`config.mk`:
```
export PLATFORM = ihp-sg13g2
export DESIGN_NAME = pipeline_hazard_ctrl
export DESIGN_NICKNAME = d
export VERILOG_FILES = /design/src/rtl/pipeline_hazard_ctrl_pkg.sv /design/src/rtl/pipeline_hazard_ctrl_match.sv /design/src/rtl/pipeline_hazard_ctrl.sv
export SDC_FILE = /design/constraint.sdc
export NUM_CORES = 1
export LEC_CHECK = 0
export ABC_AREA = 1
export BUFFER_PORTS_ARGS = -buffer_cell sg13g2_buf_4
export CAP_MARGIN = 40
export CORE_AREA = 18 18 102 105
export DETAILED_ROUTE_END_ITERATION = 10
export DIE_AREA = 0 0 120 123
export GPL_TIMING_DRIVEN = 0
export SYNTH_ARGS = -nofsm -noshare
export SYNTH_HDL_FRONTEND = slang
export SYNTH_SLANG_ARGS = --single-unit
```
`constraint.sdc`:
```
create_clock -name clk -period 2.17 [get_ports clk]
set_input_delay 0.3255 -clock clk [delete_from_list [all_inputs] [get_ports clk]]
set_output_delay 0.3255 -clock clk [all_outputs]
set_load 0.005 [all_outputs]
```
`src/rtl/pipeline_hazard_ctrl_pkg.sv`:
```
// Shared state codes and constants for the pipeline hazard controller.
package pipeline_hazard_ctrl_pkg;

   // 3-bit FSM state codes; RUN is zero so a reset controller reports 0.
   typedef enum logic [2:0] {
      HZ_RUN     = 3'd0,
      HZ_LDSTALL = 3'd1,
      HZ_FLUSH   = 3'd2,
      HZ_DRAIN   = 3'd3,
      HZ_MWAIT   = 3'd4
   } hz_state_t;

   // MemRW encoding that marks a load in the EX stage.
   localparam logic [1:0] MEMRW_LOAD = 2'b10;

   // Number of source operands checked per instruction (rs1, rs2).
   localparam int NUM_SRC = 2;

endpackage

```
`src/rtl/pipeline_hazard_ctrl_match.sv`:
```
// Combinational rs1/rs2 versus destination-register compare.
// Bit 1 is rs1, bit 0 is rs2. x0 never matches, and an operand that the
// instruction does not actually read never matches.
module hazard_reg_match
   import pipeline_hazard_ctrl_pkg::*;
#(
   parameter int RA_W = 5
) (
   input  logic [RA_W-1:0]    rs1,
   input  logic [RA_W-1:0]    rs2,
   input  logic               use1,
   input  logic               use2,
   input  logic [RA_W-1:0]    wreg,
   output logic [NUM_SRC-1:0] hit
);

   logic [NUM_SRC-1:0][RA_W-1:0] rs_vec;
   logic [NUM_SRC-1:0]           use_vec;

   assign rs_vec  = {rs1, rs2};
   assign use_vec = {use1, use2};

   genvar gi;
   generate
      for (gi = 0; gi < NUM_SRC; gi++) begin : g_src
         assign hit[gi] = use_vec[gi] && (rs_vec[gi] != '0) && (rs_vec[gi] == wreg);
      end
   endgenerate

endmodule

```
`src/rtl/pipeline_hazard_ctrl.sv`:
```
// Pipeline hazard controller: drives IF/ID/EX keep, nop and flush controls
// and per-operand forwarding selects for the decode stage. Handles load-use
// stalls, EX redirects, trap drain and data-memory wait with a 5-state FSM.
module pipeline_hazard_ctrl
   import pipeline_hazard_ctrl_pkg::*;
#(
   parameter int TRAP_DRAIN = 2,
   parameter int RA_W       = 5
) (
   input  logic            clk,
   input  logic            rst,
   input  logic [RA_W-1:0] id_rs1,
   input  logic [RA_W-1:0] id_rs2,
   input  logic            id_use1,
   input  logic            id_use2,
   input  logic [RA_W-1:0] ex_wreg,
   input  logic            ex_regwrite,
   input  logic            ex_load,
   input  logic [RA_W-1:0] mem_wreg,
   input  logic            mem_regwrite,
   input  logic            ex_redirect,
   input  logic            ex_trap,
   input  logic            dmem_busy,
   output logic            if_keep,
   output logic            id_keep,
   output logic            id_nop,
   output logic            if_flush,
   output logic [1:0]      fwd_ex,
   output logic [1:0]      fwd_mem,
   output logic [1:0]      fwd_load,
   output logic            trap_go,
   output logic [2:0]      state_o
);

   localparam int            CW         = $clog2(TRAP_DRAIN) + 1;
   localparam logic [CW-1:0] DRAIN_LOAD = CW'(TRAP_DRAIN - 1);
   localparam logic [CW-1:0] CNT_ONE    = CW'(1);

   hz_state_t     state_reg, state_next;
   hz_state_t     prior_reg, prior_next;   // state frozen while memory is busy
   hz_state_t     cur_state;               // state whose behaviour applies this cycle
   logic [CW-1:0] cnt_reg, cnt_next;
   logic [1:0]    fwd_load_reg, fwd_load_next;

   logic [1:0]    ex_hit, mem_hit;
   logic [1:0]    ex_fwd_raw, mem_fwd_raw;
   logic [1:0]    lu_bits;
   logic          load_use;
   logic          fwd_en;

   hazard_reg_match #(.RA_W(RA_W)) u_ex_match (
      .rs1  (id_rs1),
      .rs2  (id_rs2),
      .use1 (id_use1),
      .use2 (id_use2),
      .wreg (ex_wreg),
      .hit  (ex_hit)
   );

   hazard_reg_match #(.RA_W(RA_W)) u_mem_match (
      .rs1  (id_rs1),
      .rs2  (id_rs2),
      .use1 (id_use1),
      .use2 (id_use2),
      .wreg (mem_wreg),
      .hit  (mem_hit)
   );

   // EX result beats MEM result; a load in EX cannot forward yet (load-use).
   assign ex_fwd_raw  = ex_hit  & {2{ex_regwrite & ~ex_load}};
   assign mem_fwd_raw = mem_hit & {2{mem_regwrite}} & ~ex_fwd_raw;
   assign lu_bits     = ex_hit  & {2{ex_load & ex_regwrite}};
   assign load_use    = |lu_bits;

   // State register, drain counter and latched load-forward bits.
   always_ff @(posedge clk) begin
      if (!rst) begin
         state_reg    <= HZ_RUN;
         prior_reg    <= HZ_RUN;
         cnt_reg      <= '0;
         fwd_load_reg <= '0;
      end else begin
         state_reg    <= state_next;
         prior_reg    <= prior_next;
         cnt_reg      <= cnt_next;
         fwd_load_reg <= fwd_load_next;
      end
   end

   // Next-state and control outputs, highest-priority condition first.
   always_comb begin
      state_next    = state_reg;
      prior_next    = prior_reg;
      cnt_next      = cnt_reg;
      fwd_load_next = fwd_load_reg;
      if_keep       = 1'b0;
      id_keep       = 1'b0;
      id_nop        = 1'b0;
      if_flush      = 1'b0;
      trap_go       = 1'b0;
      fwd_en        = 1'b0;
      fwd_load      = 2'b00;
      fwd_ex        = 2'b00;
      fwd_mem       = 2'b00;
      state_o       = state_reg;

      // Once busy drops, MWAIT behaves exactly like the state it froze.
      cur_state = (state_reg == HZ_MWAIT) ? prior_reg : state_reg;

      if (dmem_busy) begin
         if_keep    = 1'b1;
         id_keep    = 1'b1;
         state_next = HZ_MWAIT;
         if (state_reg != HZ_MWAIT) begin
            prior_next = state_reg;
         end
      end else begin
         case (cur_state)
            HZ_DRAIN: begin
               // Front end held until the drain count expires; redirects
               // and load-use are irrelevant while draining.
               if_keep = 1'b1;
               id_nop  = 1'b1;
               if (cnt_reg == '0) begin
                  trap_go    = 1'b1;
                  if_flush   = 1'b1;
                  state_next = HZ_RUN;
               end else begin
                  cnt_next   = cnt_reg - CNT_ONE;
                  state_next = HZ_DRAIN;
               end
            end
            default: begin
               if (ex_trap) begin
                  id_nop        = 1'b1;
                  if_keep       = 1'b1;
                  cnt_next      = DRAIN_LOAD;
                  fwd_load_next = 2'b00;
                  state_next    = HZ_DRAIN;
               end else if (ex_redirect) begin
                  // ID is squashed, so any load-use on it is moot.
                  if_flush      = 1'b1;
                  id_nop        = 1'b1;
                  fwd_load_next = 2'b00;
                  state_next    = HZ_FLUSH;
               end else if (cur_state == HZ_FLUSH) begin
                  state_next = HZ_RUN;
               end else if (load_use) begin
                  if_keep       = 1'b1;
                  id_nop        = 1'b1;
                  fwd_load_next = lu_bits;
                  state_next    = HZ_LDSTALL;
               end else begin
                  fwd_en = 1'b1;
                  if (cur_state == HZ_LDSTALL) begin
                     fwd_load = fwd_load_reg;
                  end
                  fwd_load_next = 2'b00;
                  state_next    = HZ_RUN;
               end
            end
         endcase
      end

      // Forwarding only matters for an instruction that actually advances.
      if (fwd_en && !(id_nop || if_flush || id_keep)) begin
         fwd_ex  = ex_fwd_raw;
         fwd_mem = mem_fwd_raw;
      end else begin
         fwd_load = 2'b00;
      end

      // Reset forces every output idle regardless of inputs.
      if (!rst) begin
         if_keep  = 1'b0;
         id_keep  = 1'b0;
         id_nop   = 1'b0;
         if_flush = 1'b0;
         trap_go  = 1'b0;
         fwd_ex   = 2'b00;
         fwd_mem  = 2'b00;
         fwd_load = 2'b00;
         state_o  = 3'(HZ_RUN);
      end
   end

endmodule
```
# After elaboration in Yosys (flattened, before gate mapping)

Cells that the tools add are included.

Logic and storage cells: 105
Input bits: 30
Register bits after elaboration: 10

Add/subtract/negate cells: 1
Eq/ne operators: 11
Reductions and logical operators: 19
Bitwise gates (word level): 11
Multiplexer cells: 58

Operators by type and width:

| operator                                                              | count |
|---|---|
| 2-bit two-way mux                                                     | 23 |
| 1-bit two-way mux                                                     | 31 |
| 5-bit equality test                                                   | 4 |
| 3-bit two-way mux                                                     | 4 |
| 5-bit nonzero test                                                    | 2 |
| 2-bit AND                                                             | 4 |
| 1-bit logical AND                                                     | 7 |
| 3-bit by 2-bit equality test with 1-bit output, second input constant | 2 |
| 3-bit != test, second input constant                                  | 2 |
| 3-bit AND reduction                                                   | 2 |
| 1-bit NOT                                                             | 4 |
| 2-bit OR reduction                                                    | 2 |
| 3-bit by 1-bit equality test with 1-bit output, second input constant | 1 |
| 3-bit equality test, second input constant                            | 1 |
| 1-bit AND                                                             | 2 |
| 2-bit zero test                                                       | 1 |
| 1-bit logical OR                                                      | 2 |
| 2-bit != test, second input constant                                  | 1 |
| 2-bit NOT                                                             | 1 |
| 2-bit AND reduction                                                   | 1 |
| 2-bit nonzero test                                                    | 1 |
| 2-bit by 1-bit subtractor with 2-bit output, second input constant    | 1 |
| 1-bit zero test                                                       | 1 |

# Logic depth before layout (Yosys ltp)

Depth after elaboration: 17
Gate-level depth with buffers: 10
Depth with buffers taken out: 10

# By module

From an unflattened synthesis, not the netlist that was laid out.

Cells, all modules: 176
Area, all modules: 1932.3 µm²

By module, submodules not included:

| module               | cells an instance | area each (µm²) | times used | sequential area each (µm²) |
|---|---|---|---|---|
| pipeline_hazard_ctrl | 106               | 1228.3          | 1          | 489.9 |
| hazard_reg_match     | 35                | 352.0           | 2          | 0.0 |

# Least setup slack after synthesis

No wires, ideal clock.

Path type: in2out
From: input port ex_wreg[2]
To: output port if_keep
Setup slack: 848 ps
Path buffers: 0
Stages on the path: 9
Arrival: 997 ps
Cell sequence: xor2_1 -> nor2_1 -> nor2b_1 -> nand3_1 -> nand2_1 -> nand3_1 -> nand2_1 -> nand2_1 -> nand2_1

Word-level cells in the longest chain between the ends: 11

RTL lines:

| item                 | RTL line                         | source |
|---|---|---|
| start, declared      | pipeline_hazard_ctrl.sv:16       | `input logic [RA_W-1:0] ex_wreg,` |
| 5-bit equality test  | pipeline_hazard_ctrl_match.sv:26 | `assign hit[gi] = use_vec[gi] && (rs_vec[gi] != '0) && (rs_vec[gi] == wreg);` |
| 1-bit logical AND    | pipeline_hazard_ctrl_match.sv:26 |  |
| 2-bit AND *          | pipeline_hazard_ctrl.sv:72       | `assign lu_bits = ex_hit & {2{ex_load & ex_regwrite}};` |
| 2-bit OR reduction * | pipeline_hazard_ctrl.sv:73       | `assign load_use = \|lu_bits;` |
| 1-bit two-way mux *  | pipeline_hazard_ctrl.sv:148      | `end else if (load_use) begin` |
| 1-bit two-way mux *  | pipeline_hazard_ctrl.sv:146      | `end else if (cur_state == HZ_FLUSH) begin` |
| 1-bit two-way mux *  | pipeline_hazard_ctrl.sv:140      | `end else if (ex_redirect) begin` |
| 1-bit two-way mux *  | pipeline_hazard_ctrl.sv:134      | `if (ex_trap) begin` |
| 1-bit two-way mux *  | pipeline_hazard_ctrl.sv:118      | `case (cur_state)` |
| 1-bit two-way mux *  | pipeline_hazard_ctrl.sv:110      | `if (dmem_busy) begin` |
| 1-bit two-way mux *  | pipeline_hazard_ctrl.sv:174      | `if (!rst) begin` |
| end, declared        | pipeline_hazard_ctrl.sv:24       | `output logic if_keep,` |

Every way passes the cells marked *; elsewhere a longest branch is shown, timed or not.

# Worst setup path after layout

From: input port rst
To: output port fwd_load[1]

Word-level cells in the longest chain between the ends: 1

RTL lines:

| item              | RTL line                    | source |
|---|---|---|
| start, declared   | pipeline_hazard_ctrl.sv:11  | `input logic rst,` |
| 2-bit two-way mux | pipeline_hazard_ctrl.sv:174 |  |
| end, declared     | pipeline_hazard_ctrl.sv:30  | `output logic [1:0] fwd_load,` |

Every way passes these cells.

==> flow_summary.json <==
{
  "cts_buffers": 3,
  "placed_cells": 201,
  "cts_resized": 0,
  "tritoncts": "done",
  "cp_max_fo": 8,
  "start_util_pct": 24.8,
  "grt_setup_unrepaired": "no",
  "wirelength_um": 4040,
  "syn-instance-count": 149,
  "r2r-start": "state_reg[0]",
  "dr.first_iter.drc_count": 49,
  "max_freq_mhz": 560,
  "final_cells": 204,
  "syn_avg_cell_area_um2": 11.6,
  "finalCriticalPeriod_ns": 1.79,
  "clockBufferDepth": 2,
  "grt_pass1_vias": 1067,
  "p_clk_share_pct": 20.1,
  "cts_setup_buffers": 0,
  "grt_use_total_pct": 3.96,
  "numPortBuffers": 42,
  "fillers": 486,
  "setup_viol": 0,
  "synth-seq-cells": 10,
  "tap_cells": 0,
  "die_area_mm2": 0.0148,
  "overflow": 0,
  "criticalPathCategory": "input pin to output pin",
  "start_kind": "input pin",
  "grt_pass1_wl_um": 6550,
  "switching_share_pct": 19.7,
  "grt_max_degree": 9,
  "yosysWarningCount": 1,
  "synth.distinct_cells": 23,
  "drive_above_1_share_pct": 26.5,
  "vias": 1001,
  "fin_skew_ns": 0.000237,
  "area_delta_synth_final_pct": 42.1,
  "ant_nets": 0,
  "cts_root_buffer": "buf_4",
  "dpl_cell_area_mm2": 0.00240,
  "cp.required_ns": 1.84,
  "clk_latency_ns": 0.17,
  "hold_viol_final": 0,
  "io_pins": 44,
  "slew_headroom_pct": 91.7,
  "power_w": 0.000450,
  "post-route-drc-count": 0,
  "finalInstanceArea_mm2": 0.00245,
  "p_per_area_mw_per_mm2": 184,
  "crit_start": "rst",
  "intPower_w": 0.000361,
  "globalplace.congestion": 0.555,
  "die_height_um": 123,
  "outcome": "completed",
  "path_clk_slew_ns": 0.04,
  "drt-wirelength-per-cell_um": 19.8,
  "firstDrtPassIters": 4,
  "num_antenna_cells": 0,
  "row_count": 22,
  "coreArea_mm2": 0.00695,
  "synth_area_mm2": 0.00172,
  "seq_power_share_pct": 57.6,
  "cts_hold_buf": 0,
  "comb_power_share_pct": 22.3,
  "maxCapViolations": 0,
  "hold_class": "flop to flop",
  "min_period_over_period_pct": 82.4,
  "holdCritStartpoint": "cnt_reg[1]",
  "antenna_found_initial": 0,
  "fin_nets": 236,
  "switching_power_w": 0.0000885,
  "ir_drop_v": 0.00224,
  "clock_sinks": 10,
  "tightest_slew_ns": 0.209,
  "htree_num_levels": 1,
  "final_util_pct": 35.2,
  "die_x_um": 120,
  "arrival_ns": 1.46,
  "leakage_nw": 291,
  "fin_setup_tns_ns": 0,
  "drv_fanout": 0,
  "slew_violations": 0,
  "viasPerCell": 4.91,
  "dp_hpwl_um": 3590,
  "crit_path_end_kind": "output pin",
  "ys_seq_area_share_pct": 28.5
}
## power groups by stage
| stage | Clock, W | Combinational, W | Sequential (W) |
|---|---|---|---|
| global route | 0.000103 | 0.000112 | 0.000259 |
| CTS | 0.0000938 | 0.000101 | 0.000259 |
| detailed placement | 0 | 0.000100 | 0.000262 |
| floorplan | 0 | 0.0000479 | 0.000261 |
| global placement | 0 | 0.0000997 | 0.000262 |
| finish | 0.0000902 | 0.000100 | 0.000259 |
## Yosys cell counts
| library cell | number | area share, % |
|---|---|---|
| a21oi_1 | 8 | 4.2 |
| a21oi_2 | 1 | 0.84 |
| a22oi_1 | 1 | 0.63 |
| buf_2 | 1 | 0.53 |
| dfrbpq_1 | 10 | 28 |
| inv_1 | 25 | 7.9 |
| inv_2 | 1 | 0.42 |
| inv_4 | 2 | 1.3 |
| nand2_1 | 22 | 9.3 |
| nand2_2 | 1 | 0.63 |
| nand2b_1 | 5 | 2.6 |
| nand3_1 | 13 | 6.8 |
| nand4_1 | 2 | 1.3 |
| nor2_1 | 13 | 5.5 |
| nor2_2 | 2 | 1.3 |
| nor2b_1 | 3 | 1.6 |
| nor3_1 | 12 | 6.3 |
| nor3_2 | 1 | 0.95 |
| nor4_1 | 2 | 1.3 |
| o21ai_1 | 5 | 2.6 |
| tiehi | 1 | 0.42 |
| xnor2_1 | 11 | 9.3 |
| xor2_1 | 7 | 5.9 |
## worst max-delay path, cell delays in order
cell and delay (ns):
buf_2 0.06, buf_1 0.16, inv_1 0.16, nor2_1 0.10, inv_1 0.12, nor3_1 0.13
nand3_1 0.11, nor3_1 0.16, buf_4 0.14
## path summary, 6_finish.rpt
check | slack (ns) | to | cells past startpoint
worst max-delay path | 0.38 | fwd_load[1] | 9
worst min-delay path | 0.28 | cnt_reg[1] | 2
worst max register to register | 0.96 | cnt_reg[0] | 9
worst min register to register | 0.28 | cnt_reg[1] | 2
## through the flow
stage / hold slack, ns / setup WS [ns]
floorplan: 0.254 / 0.848
global placement: 0.271 / 0.493
detailed placement: 0.273 / 0.363
CTS: 0.286 / 0.358
global route: 0.310 / 0.179
finish: 0.282 / 0.383
## cells in the final DEF, fill, tap and decap left out
cell / count
nand4_1: 2
inv_1: 25
nand2b_1: 5
a21oi_2: 1
xnor2_1: 11
buf_4: 45
nand2_1: 22
dfrbpq_1: 10
nand3_1: 13
buf_1: 1
xor2_1: 7
inv_4: 2
nor2_1: 13
nor2b_1: 3
buf_2: 1
nand2_2: 1
nor3_2: 1
inv_2: 1
tiehi: 10
a21oi_1: 8
nor4_1: 2
o21ai_1: 5
nor2_2: 2
nor3_1: 12
a22oi_1: 1
## cell families after synthesis
family,share of synthesized area (%)
and+or+nand+nor,37.5
buffers and inverters,10.1
xor gates and xnor gates,15.2
AOI/OAI and AO/OA,8.32
DFF,28.5
other,0.422
## layout make-up
type	count	area, um2	area share [%]
Multi-Input combinational cell	109	1050	42.9
Timing Repair Buffer	43	617	25.2
Sequential cell	10	490	20.0
Inverter	28	165	6.75
Tie cell	10	72.6	2.97
Buffer	1	9.07	0.371
Clock buffer	3	43.5	1.78
## metal layers
layer   vias up  wire [um]  global-route usage (%)
Metal5        -          0                       0
Metal4        0         53                       0
Metal3        8       1960                    6.79
Metal2      409       2030                    9.27
Metal1      584          -                       -
(Power assumes the default switching activity.)
